$ cat src/rtl/four_bit_signed_adder.sv
// Registered sign-magnitude adder with a one-cycle latency and a valid qualifier.
// Optional build macro: SIGNED_ADDER_SATURATE_EN (clamp the result magnitude to 1111 on overflow).
module four_bit_signed_adder (
   input  logic       clk,
   input  logic       rst_n,
   input  logic       inValid,
   input  logic       carryIn,
   input  logic [4:0] A,
   input  logic [4:0] B,
   output logic [3:0] s,
   output logic       negFlag,
   output logic       zeroFlag,
   output logic       overflowFlag,
   output logic       carryFlag,
   output logic       outValid
);

   logic [3:0] mag_a;
   logic [3:0] mag_b;
   logic       neg_a;
   logic       neg_b;
   logic [5:0] sv_a;
   logic [5:0] sv_b;
   logic [5:0] sum;
   logic [4:0] abs_sum;
   logic [4:0] raw_mag_sum;

   logic [3:0] s_next;
   logic       neg_next;
   logic       zero_next;
   logic       ovf_next;
   logic       carry_next;

   // A sign bit on a zero magnitude (negative zero) contributes nothing.
   always_comb begin
      mag_a = A[3:0];
      mag_b = B[3:0];
      neg_a = A[4] & (|A[3:0]);
      neg_b = B[4] & (|B[3:0]);
      sv_a  = neg_a ? (6'd0 - {2'b00, mag_a}) : {2'b00, mag_a};
      sv_b  = neg_b ? (6'd0 - {2'b00, mag_b}) : {2'b00, mag_b};
   end

   // R spans -30..+31, which fits a 6-bit two's-complement value exactly.
   always_comb begin
      sum         = sv_a + sv_b + {5'd0, carryIn};
      abs_sum     = sum[5] ? 5'(6'd0 - sum) : sum[4:0];
      raw_mag_sum = {1'b0, mag_a} + {1'b0, mag_b} + {4'd0, carryIn};
   end

   always_comb begin
      neg_next   = sum[5];
      zero_next  = (sum == 6'd0);
      ovf_next   = abs_sum[4];
      carry_next = raw_mag_sum[4];
`ifdef SIGNED_ADDER_SATURATE_EN
      s_next     = abs_sum[4] ? 4'hF : abs_sum[3:0];
`else
      s_next     = abs_sum[3:0];
`endif
   end

   // Result registers only load on a sampled operation; outValid tracks inValid.
   always_ff @(posedge clk or negedge rst_n) begin
      if (!rst_n) begin
         s            <= 4'd0;
         negFlag      <= 1'b0;
         zeroFlag     <= 1'b0;
         overflowFlag <= 1'b0;
         carryFlag    <= 1'b0;
         outValid     <= 1'b0;
      end else begin
         outValid <= inValid;
         if (inValid) begin
            s            <= s_next;
            negFlag      <= neg_next;
            zeroFlag     <= zero_next;
            overflowFlag <= ovf_next;
            carryFlag    <= carry_next;
         end
      end
   end

endmodule

$ cat config.mk
export PLATFORM = ihp-sg13g2
export DESIGN_NAME = four_bit_signed_adder
export DESIGN_NICKNAME = d
export VERILOG_FILES = /design/src/rtl/four_bit_signed_adder.sv
export SDC_FILE = /design/constraint.sdc
export NUM_CORES = 1
export LEC_CHECK = 0
export BUFFER_PORTS_ARGS = -buffer_cell sg13g2_buf_4
export CAP_MARGIN = 20
export CORE_UTILIZATION = 35
export CTS_BUF_LIST = sg13g2_buf_16
export DETAILED_ROUTE_END_ITERATION = 8
export GPL_TIMING_DRIVEN = 0
export RECOVER_POWER = 25
export SLEW_MARGIN = 20
export SYNTH_ARGS = -nofsm -noshare
export SYNTH_HDL_FRONTEND = slang
export SYNTH_SLANG_ARGS = --single-unit
$ cat constraint.sdc
create_clock -name clk -period 1.4 [get_ports clk]
set_input_delay 0.07 -clock clk [delete_from_list [all_inputs] [get_ports clk]]
set_output_delay 0.07 -clock clk [all_outputs]
set_load 0.005 [all_outputs]
$ cat ihp-sg13g2_excerpts/config.mk
# From ihp-sg13g2/config.mk (excerpt)
# A value set with ?= is a default, which the design's own settings replace.
export DONT_USE_CELLS += \
sg13g2_lgcp_1 \
sg13g2_sighold \
sg13g2_slgcp_1 \
sg13g2_dfrbp_2
export MIN_ROUTING_LAYER    ?= Metal2
export MAX_ROUTING_LAYER    ?= Metal5
$ cat ihp-sg13g2_excerpts/tech.lef
# From ihp-sg13g2/lef/sg13g2_tech.lef (excerpt)
LAYER Metal2
  TYPE ROUTING ;
  DIRECTION VERTICAL ;
  PITCH 0.48 ;
  WIDTH 0.20 ;
END Metal2
LAYER Metal3
  TYPE ROUTING ;
  DIRECTION HORIZONTAL ;
  PITCH 0.42 ;
  WIDTH 0.20 ;
END Metal3
LAYER Metal4
  TYPE ROUTING ;
  DIRECTION VERTICAL ;
  PITCH 0.48 ;
  WIDTH 0.20 ;
END Metal4
LAYER Metal5
  TYPE ROUTING ;
  DIRECTION HORIZONTAL ;
  PITCH 0.42 ;
  WIDTH 0.20 ;
END Metal5
# From ihp-sg13g2/lef/sg13g2_stdcell.lef (excerpt)
SITE CoreSite
  CLASS CORE ;
  SIZE 0.48 BY 3.78 ;
END CoreSite
$ cat ihp-sg13g2_excerpts/setRC.tcl
# From ihp-sg13g2/setRC.tcl (excerpt)
# kohm/um and pF/um, for estimates until the routed wires are extracted.
set_layer_rc -layer Metal2 -resistance 2.53519E-03 -capacitance 1.69121E-04
set_layer_rc -layer Metal3 -resistance 1.54329E-03 -capacitance 1.82832E-04
set_layer_rc -layer Metal4 -resistance 6.31424E-04 -capacitance 1.66454E-04
set_layer_rc -layer Metal5 -resistance 6.84051E-04 -capacitance 8.57431E-05
set_wire_rc -signal -resistance 2.07259E-03 -capacitance 1.73072E-04
set_wire_rc -clock -resistance 2.48603E-03 -capacitance 1.44812E-04
$ cat ihp-sg13g2_excerpts/cells.lib
/* An excerpt, not the whole library; the values are those that the flow read. Cells: for some kinds
   of gate, the type with the most instances after synthesis of run 1. Some cells of the worst setup
   path after layout of run 1 are included. Some of that path's arcs have their delay table, with
   only the index points near the path's slews and loads. Everything else is left out. */
/* ihp-sg13g2/lib/sg13g2_stdcell_typ_1p20V_25C.lib */
library (sg13g2_stdcell_typ_1p20V_25C) {
  delay_model : table_lookup;
  capacitive_load_unit (1,pf);
  leakage_power_unit : "1pW";
  time_unit : "1ns";
  voltage_unit : "1V";
  input_threshold_pct_fall : 50;
  input_threshold_pct_rise : 50;
  nom_temperature : 25;
  nom_voltage : 1.2;
  output_threshold_pct_fall : 50;
  output_threshold_pct_rise : 50;
  slew_lower_threshold_pct_fall : 20;
  slew_lower_threshold_pct_rise : 20;
  slew_upper_threshold_pct_fall : 80;
  slew_upper_threshold_pct_rise : 80;
  operating_conditions (sg13g2_stdcell_typ_1p20V_25C) {
    process : 1;
    temperature : 25;
    voltage : 1.2;
  }
  lu_table_template (TIMING_DELAY_7x7ds1) {
    variable_1 : input_net_transition;
    variable_2 : total_output_net_capacitance;
  }
  cell (sg13g2_a21oi_2) {
    area : 14.5152;
    pin (Y) {
      direction : "output";
      function : "!((A1*A2)+B1)";
      timing () {
        related_pin : "A2";
        timing_sense : negative_unate;
        timing_type : combinational;
        cell_rise (TIMING_DELAY_7x7ds1) {
          index_1 ("0.0186, 0.0966");
          index_2 ("0.001, 0.0468");
          values ( \
            "0.0509954, 0.185723", \
            "0.0785486, 0.218856" \
          );
        }
      }
    }
    pin (A1) {
      direction : "input";
      capacitance : 0.00581304;
    }
    pin (A2) {
      direction : "input";
      capacitance : 0.00608028;
    }
    pin (B1) {
      direction : "input";
      capacitance : 0.00564011;
    }
  }
  cell (sg13g2_and2_2) {
    area : 10.8864;
    pin (X) {
      direction : "output";
      function : "(A*B)";
      timing () {
        related_pin : "A";
        timing_sense : positive_unate;
        timing_type : combinational;
        cell_rise (TIMING_DELAY_7x7ds1) {
          index_1 ("0.174, 0.3294");
          index_2 ("0.001, 0.0468, 0.078");
          values ( \
            "0.144467, 0.225039, 0.269157", \
            "0.182449, 0.26686, 0.310517" \
          );
        }
      }
    }
    pin (A) {
      direction : "input";
      capacitance : 0.00253864;
    }
    pin (B) {
      direction : "input";
      capacitance : 0.00255322;
    }
  }
  cell (sg13g2_nand2_1) {
    area : 7.2576;
    cell_leakage_power : 81.2456;
    pin (Y) {
      direction : "output";
      function : "!(A*B)";
    }
    pin (A) {
      direction : "input";
      capacitance : 0.00288593;
    }
    pin (B) {
      direction : "input";
      capacitance : 0.00297812;
    }
  }
  cell (sg13g2_nand3_1) {
    area : 9.072;
    pin (Y) {
      direction : "output";
      function : "!(A*B*C)";
      timing () {
        related_pin : "B";
        timing_sense : negative_unate;
        timing_type : combinational;
        cell_rise (TIMING_DELAY_7x7ds1) {
          index_1 ("0.0186, 0.0966, 0.174");
          index_2 ("0.001, 0.0234");
          values ( \
            "0.0295372, 0.0930953", \
            "0.057047, 0.136423", \
            "0.0721303, 0.171405" \
          );
        }
      }
    }
    pin (A) {
      direction : "input";
      capacitance : 0.00287977;
    }
    pin (B) {
      direction : "input";
      capacitance : 0.00300949;
    }
    pin (C) {
      direction : "input";
      capacitance : 0.00297917;
    }
  }
  cell (sg13g2_nor2_1) {
    area : 7.2576;
    cell_leakage_power : 82.9235;
    pin (Y) {
      direction : "output";
      function : "!(A+B)";
    }
    pin (A) {
      direction : "input";
      capacitance : 0.00304068;
    }
    pin (B) {
      direction : "input";
      capacitance : 0.00291906;
    }
  }
  cell (sg13g2_nor3_1) {
    area : 9.072;
    pin (Y) {
      direction : "output";
      function : "!(A+B+C)";
      timing () {
        related_pin : "A";
        timing_sense : negative_unate;
        timing_type : combinational;
        cell_fall (TIMING_DELAY_7x7ds1) {
          index_1 ("0.0186, 0.0966");
          index_2 ("0.001, 0.0234");
          values ( \
            "0.0278029, 0.0786997", \
            "0.0590057, 0.125673" \
          );
        }
      }
    }
    pin (A) {
      direction : "input";
      capacitance : 0.00301098;
    }
    pin (B) {
      direction : "input";
      capacitance : 0.00302226;
    }
    pin (C) {
      direction : "input";
      capacitance : 0.00289876;
    }
  }
  cell (sg13g2_o21ai_1) {
    area : 9.072;
    pin (Y) {
      direction : "output";
      function : "!((A1+A2)*B1)";
      timing () {
        related_pin : "A2";
        timing_sense : negative_unate;
        timing_type : combinational;
        cell_rise (TIMING_DELAY_7x7ds1) {
          index_1 ("0.0186, 0.0966, 0.174");
          index_2 ("0.001, 0.0234");
          values ( \
            "0.0584838, 0.216364", \
            "0.0878974, 0.251992", \
            "0.108542, 0.286795" \
          );
        }
      }
    }
    pin (A1) {
      direction : "input";
      capacitance : 0.00337155;
    }
    pin (A2) {
      direction : "input";
      capacitance : 0.0033406;
    }
    pin (B1) {
      direction : "input";
      capacitance : 0.00320963;
    }
  }
  cell (sg13g2_xnor2_1) {
    area : 14.5152;
    cell_leakage_power : 194.767;
    pin (Y) {
      direction : "output";
      function : "!(A^B)";
    }
    pin (A) {
      direction : "input";
      capacitance : 0.00562179;
    }
    pin (B) {
      direction : "input";
      capacitance : 0.00508831;
    }
  }
}
# ---- Use of the excerpt's cells after synthesis of run 1
# cell count area_um2
set synth_cells_by_type {}
lappend synth_cells_by_type {xnor2_1 14 203.2}
lappend synth_cells_by_type {nand2_1 12 87.1}
lappend synth_cells_by_type {nor2_1 10 72.6}
lappend synth_cells_by_type {nand3_1 7 63.5}
lappend synth_cells_by_type {o21ai_1 7 63.5}
lappend synth_cells_by_type {nor3_1 3 27.2}
lappend synth_cells_by_type {a21oi_2 2 29.0}
lappend synth_cells_by_type {and2_2 1 10.9}
lappend synth_cells_by_type {{types not in the excerpt (17)} 50 892.6}
lappend synth_cells_by_type {{all cells} 106 1449.7}

# ---- Slew, load and delay along the final worst setup path of run 1
# With extracted wires. A load is pins plus wire; the timer also models wire resistance, so a delay can differ from the table's value at that load.
dict set report layout_path_start {
  kind {in2reg}
  port_arrival_ns 0.0700
}
# cell pins edge_in_out wire_delay_in_ns in_slew_ns load_pF cell_delay_ns
set layout_path_arcs {}
lappend layout_path_arcs {buf_4 A->X fall->fall 0.0000 0.0001 0.0237 0.0691}
lappend layout_path_arcs {or3_1 A->X fall->fall 0.0003 0.0312 0.0149 0.1837}
lappend layout_path_arcs {o21ai_1 A2->Y fall->rise 0.0003 0.0700 0.0186 0.2047}
lappend layout_path_arcs {and2_2 A->X rise->rise 0.0002 0.2122 0.0182 0.1845}
lappend layout_path_arcs {nor3_1 A->Y rise->fall 0.0000 0.0589 0.0069 0.0595}
lappend layout_path_arcs {a21oi_2 A2->Y fall->rise 0.0001 0.0753 0.0041 0.0805}
lappend layout_path_arcs {nand3_1 B->Y rise->fall 0.0000 0.0592 0.0068 0.1032}
lappend layout_path_arcs {buf_4 A->X fall->fall 0.0001 0.0853 0.0329 0.1164}
lappend layout_path_arcs {a21o_1 A2->X fall->fall 0.0010 0.0402 0.0041 0.1180}
lappend layout_path_arcs {nand3_1 B->Y fall->rise 0.0000 0.0308 0.0023 0.0375}
dict set report layout_capture {
  t_arrival_ns 1.2292
  t_required_ns 1.3989
  path_slack_ns 0.1696
}

==> metrics.cfg, run 1 <==
[drt]
dr_wl_metal4_um = 0
drt_wl_total_um = 2790
ant_nets = 0
wl_metal3_um = 1390
vias = 782
drt_iter0_markers = 31
drc_errors = 0
vias_per_cell = 5.79
wl_per_cell_um = 20.6
metal2_length_um = 1390
dr.pass1.iters = 3

[flow_run]
maxCapViolations = 0

[synthesis]
ys_warn_count = 1
synth_top_flop_cell = dfrbpq_1
synth_commonest_cells = xnor2_1 (14), nand2_1 (12), nor2_1 (10)
synth_area_per_cell_um2 = 13.7
ys_seq_area_frac = 0.304
synth.most_common_cell = xnor2_1
yosys.cell_types.count = 25
synthesis.nets = 120
synthTopCellsByArea = dfrbpq_1 (30%), xnor2_1 (14%), nand2_1 (6.0%), a21oi_1 (5.6%), a21o_1 (5.3%)
synthCells = 106
synth_area_leader_cell = dfrbpq_1
synth_top_area_frac = 0.304
ys_ff_latch = 9
synth_area_um2 = 1450

[cells_and_area]
layout.cells.non_filler = 135
drive_above_1_share = 0.215
syn_to_final_growth_pct = 33.3
final_core_util = 0.500
diodes = 0
fin_nets = 150

[timing]
post-route-period-util = 0.879
drv_fanout = 0
timing.final.max_slew_violations = 0
max_freq_ghz = 0.813
rsz0062_at_grt = no
final-setup-viol-count = 0
final.setup_skew_ns = 0
setup-tns-final_ns = 0
timing.final.crit_period_ns = 1.23
hold_viol = 0
tightest_slew_ns = 0.277
max-slew-margin-rel = 0.889

[floorplanning]
core_area_um2 = 3860
start_util = 0.375
die_x_um = 99.4
placementRows = 16
die_area_um2 = 9870
io_pins = 23
tap_cells = 0
die_h_um = 99.4

[place]
place_hpwl_um = 2280
gp_congestion = 0.509
io_buffers = 22
placed_cells = 130

[global_routing]
grt_usage = 0.0437
grt_busiest_layer = Metal2
grtUsagemetal3 = 0.0717
antenna_found_initial = 0
grtUsagemetal4 = 0
grt.overflow.total = 0
grt_start_max_net_pins = 9
grt_pass1_vias = 806
gr-usage-metal2 = 0.107
grt_pass1_wl_um = 4660

[clock_network]
cts_root_buf = buf_16
clk_pin_slew_ns = 0.02
ctsResizeCount = 0
cts_inserted_buffers = 3
cts_tree = done
clk_latency_ns = 0.12
cts_sinks = 9
htree_levels = 1
clockBufferDepth = 2

[worst_setup_path]
crit_buf_inv = 2
path_cells = buf_4 -> or3_1 -> o21ai_1 -> and2_2 -> nor3_1 -> a21oi_2 -> nand3_1 -> buf_4 -> a21o_1 -> nand3_1
cp-start-kind = input pin
endpoint_kind = flop
path_class = in -> reg
crit_required_ns = 1.40
cp_slowest_cell = o21ai_1
critPathTopFamily = simple AND/OR/NAND/NOR gates
cpPeakStageDelay_ns = 0.20
cp_data_arrival_time_ns = 1.23
crit_path_max_fanout = 7

[power]
irDropWorstVdd_uv = 2880
p_leak_nw = 137
p_per_area_nw_per_um2 = 600

[run_status]
outcome = finished clean

[min_path]
hold_path.class = in -> async

## cells by family after synthesis
family                 count (synthesis)  share of synthesized area
AO/OA/AOI/OAI                         27                      0.200
XOR/XNOR                              16                      0.160
buffers and inverters                  5                     0.0200
flip-flops                             9                      0.304
multiplexers                           3                     0.0375
AND/OR/NAND/NOR                       46                      0.278
## layout by cell type (no fill, tap or decap), types with 4 or more instances in the layout
cell type and n:
a21o_1 6, a21oi_1 9, buf_1 4, buf_4 21, dfrbpq_1 9, inv_1 5
nand2_1 12, nand3_1 7, nor2_1 10, o21ai_1 7, xnor2_1 14
## metrics by stage
stage                     area, um^2  worst slack, ns  hold slack (ns)  power, mW
final                           1930            0.170            0.130       1.16
after global routing            1930           0.0139            0.147       1.22
after CTS                       1930           0.0782           0.0387       1.16
after detailed placement        1780          -0.0373            0.166      0.758
after global placement          1770          -0.0124            0.166      0.752
after floorplan                 1450            0.227            0.102      0.621
## where the power goes
part | switching, mW | internal (mW)
clock | 0.0869 | 0.313
sequential | 0.0199 | 0.424
combinational | 0.146 | 0.170
total | 0.253 | 0.907
## worst paths after layout
path | from | end | slack, ns | depth (start not counted)
worst min-delay path | rst_n | zeroFlag | 0.13 | 1
min in group clk | inValid | outValid | 0.18 | 1
worst max register to register | overflowFlag | overflowFlag | 0.92 | 2
worst min register to register | s[1] | s[1] | 0.30 | 2
max in group asynchronous | rst_n | carryFlag | 1.00 | 2
worst max-delay path | A[0] | s[1] | 0.17 | 10
## registers in the layout, summed over array words and instances (netlist names)
| signal | count |
|---|---|
| s | 4 |
| overflowFlag | 1 |
| zeroFlag | 1 |
| carryFlag | 1 |
| outValid | 1 |
| negFlag | 1 |
## repair_timing
action,CTS,global route
hold buffers,0,0
setup buffers,0,1
endpoints found under the setup margin,0,4
## cell type report
cell class,instances,area [um^2]
Buffer,1,7.26
Clock buffer,3,136
Fill cell,217,1930
Sequential cell,9,441
Multi-Input combinational cell,92,980
Inverter,4,21.8
Timing Repair Buffer,25,341
Clock inverter,1,5.44
## routing by layer
layer,vias to the layer above,share of wire
Metal3,0,0.50
Metal5,-,0
Metal2,343,0.50
Metal4,0,0
Metal1,439,-
No activity file was read; power rests on OpenSTA's default activity.
==> inputs of run 2 (changes only) <==
CELL_PAD_IN_SITES_DETAIL_PLACEMENT = 1   (was not set)
CELL_PAD_IN_SITES_GLOBAL_PLACEMENT = 1   (was not set)
PLACE_DENSITY = 0.79   (was not set)
==> run 2 against run 1 <==
  * Non-clock buffer count stayed put
  * Worst setup slack worse by 0.011 ns
  * Power is 0.54% higher
  * Critical path type unchanged
  * Critical endpoint is now overflowFlag
  * Largest cell class unchanged
==> metrics.cfg, run 2 (same netlist as run 1, synthesis figures left out) <==
[cells_and_area]
final_common_cell = buf_4  ; unchanged
syn_to_final_growth_pct = 33.8  ; was 33.3%
drive_above_1_share = 0.215  ; unchanged
largest_reg_flops = 4  ; unchanged
diodes = 0  ; unchanged
final_cell_mix = buf_4 (21), xnor2_1 (14), nand2_1 (12)  ; unchanged
final_cell_area_um2 = 1940  ; was 1930 um^2
regMostFlops = s  ; unchanged
fin_nets = 150  ; unchanged
final_core_util = 0.502  ; was 0.500

[floorplanning]
start_util = 0.375  ; unchanged
tap_cells = 0  ; unchanged
io_pins = 23  ; unchanged
die_x_um = 99.4  ; unchanged
die_area_um2 = 9870  ; unchanged
core_area_um2 = 3860  ; unchanged
die_h_um = 99.4  ; unchanged
placementRows = 16  ; unchanged

[timing]
max_freq_ghz = 0.805  ; was 0.813 GHz
max-slew-margin-rel = 0.883  ; was 0.889
post-route-period-util = 0.887  ; was 0.879
timing.final.max_slew_violations = 0  ; unchanged
rsz0062_at_grt = no  ; unchanged
setup-tns-final_ns = 0  ; unchanged
drv_fanout = 0  ; unchanged
hold_viol = 0  ; unchanged
tightest_slew_ns = 0.293  ; was 0.277 ns
whs_ns = 0.193  ; was 0.130 ns
final.setup_skew_ns = 0  ; unchanged
timing.final.crit_period_ns = 1.24  ; was 1.23 ns
final-setup-viol-count = 0  ; unchanged

[clock_network]
cts_root_buf = buf_16  ; unchanged
clk_pin_slew_ns = 0.02  ; about the same
htree_levels = 1  ; unchanged
cts_inserted_buffers = 3  ; unchanged
cts_sinks = 9  ; unchanged
clockBufferDepth = 2  ; unchanged
cts_tree = done  ; unchanged
clk_latency_ns = 0.12  ; about the same
cts_hold_buffers = 0  ; unchanged

[power]
p_leak_nw = 120  ; was 137 nW
swShare = 0.222  ; was 0.218
p_int_uw = 907  ; about the same
combPwrFrac = 0.276  ; was 0.272
seqPwrFrac = 0.382  ; was 0.383
p_per_area_nw_per_um2 = 601  ; was 600 nW/um^2
pwr-share-clk = 0.341  ; was 0.345
p_sw_uw = 259  ; was 253 uW
irDropWorstVdd_uv = 1730  ; was 2880 uV

[worst_setup_path]
cp_data_arrival_time_ns = 1.22  ; was 1.23 ns
path_class = in -> reg  ; unchanged
cp_slowest_cell = nor2_1  ; was o21ai_1
cp-start-kind = input pin  ; unchanged
path_cells = buf_4 -> a21oi_1 -> nor2_1 -> a21oi_2 -> o21ai_1 -> nand2_2 -> a21oi_1 -> a21oi_1 -> a221oi_1  ; was buf_4 -> or3_1 -> o21ai_1 -> and2_2 -> nor3_1 -> a21oi_2 -> nand3_1 -> buf_4 -> a21o_1 -> nand3_1
reg2reg_depth = 2  ; unchanged
crit_path_max_fanout = 6  ; was 7
cpPeakStageDelay_ns = 0.24  ; was 0.20 ns
endpoint_kind = flop  ; unchanged
crit_top_cell = a21oi_1
crit_required_ns = 1.38  ; was 1.40 ns

[drt]
ant_nets = 0  ; unchanged
dr.pass1.iters = 4  ; was 3
drc_errors = 0  ; unchanged
drt_iter0_markers = 29  ; was 31
drt_wl_total_um = 3180  ; was 2790 um
wl_per_cell_um = 23.6  ; was 20.6 um
vias = 829  ; was 782
vias_per_cell = 6.14  ; was 5.79

[place]
place_hpwl_um = 2690  ; was 2280 um
dpl-instance-area_um2 = 1780  ; unchanged
io_buffers = 22  ; unchanged
gp_congestion = 0.509  ; about the same

[min_path]
hold_path.class = in -> reg  ; was in -> async
worstHoldPathCells = 1

[global_routing]
antenna_found_initial = 0  ; unchanged
grt_pass1_wl_um = 5180  ; was 4660 um
grt.overflow.total = 0  ; unchanged
grt_pass1_vias = 817  ; was 806
grt_start_max_net_pins = 9  ; unchanged
grt_usage = 0.0482  ; was 0.0437

[run_status]
outcome = finished clean  ; unchanged

[flow_run]
maxCapViolations = 0  ; unchanged

-- run 2: path summary, 6_finish.rpt --
| check | startpoint | end | slack, ns |
|---|---|---|---|
| worst max-delay path | B[0] | overflowFlag | 0.16 |
| worst min-delay path | inValid | outValid | 0.19 |
| worst max register to register | overflowFlag | overflowFlag | 0.92 |
| worst min register to register | overflowFlag | overflowFlag | 0.31 |
| max in group asynchronous | rst_n | s[1] | 0.86 |
| min in group asynchronous | rst_n | zeroFlag | 0.25 |
-- run 2: per-layer routing --
layer	share of wire	GRT usage	wire, um	vias up
Metal1	-	-	-	436
Metal3	0.44	0.0691	1400	15
Metal2	0.55	0.132	1740	378
Metal5	0	0	0	-
Metal4	0.013	0	42	0
-- run 2: power groups by stage --
stage / clock [mW] / combinational (mW) / sequential, mW
2_1_floorplan: 0 / 0.178 / 0.443
3_3_place_gp: 0 / 0.306 / 0.446
3_5_place_dp: 0 / 0.319 / 0.448
4_1_cts: 0.402 / 0.320 / 0.447
5_1_grt: 0.418 / 0.361 / 0.453
6_report: 0.398 / 0.322 / 0.446
-- run 2: final cells by class --
class | instances | area [um^2]
clock inverter | 1 | 5.44
multi-input combinational | 92 | 980
timing repair buffer | 25 | 348
fill | 284 | 1920
inverter | 4 | 21.8
sequential | 9 | 441
buffer | 1 | 7.26
clock buffer | 3 | 136
-- run 2: metrics by stage --
stage	instances	power [mW]	setup WS, ns
after floorplan	106	0.621	0.227
after global placement	128	0.752	-0.0206
after detailed placement	130	0.768	-0.0852
after CTS	134	1.17	0.0409
after global routing	135	1.23	0.0197
final	135	1.17	0.159
-- run 2: critical path: cells and delay by family --
| family | cells | cell delay [ns] |
|---|---|---|
| compound gates | 6 | 0.69 |
| buf+inv | 1 | 0.08 |
| simple gates | 2 | 0.38 |
-- run 2: timing repair --
action | in CTS | in global routing
resized for setup | 0 | 0
setup buffers | 0 | 1
endpoints found under the setup margin | 0 | 4
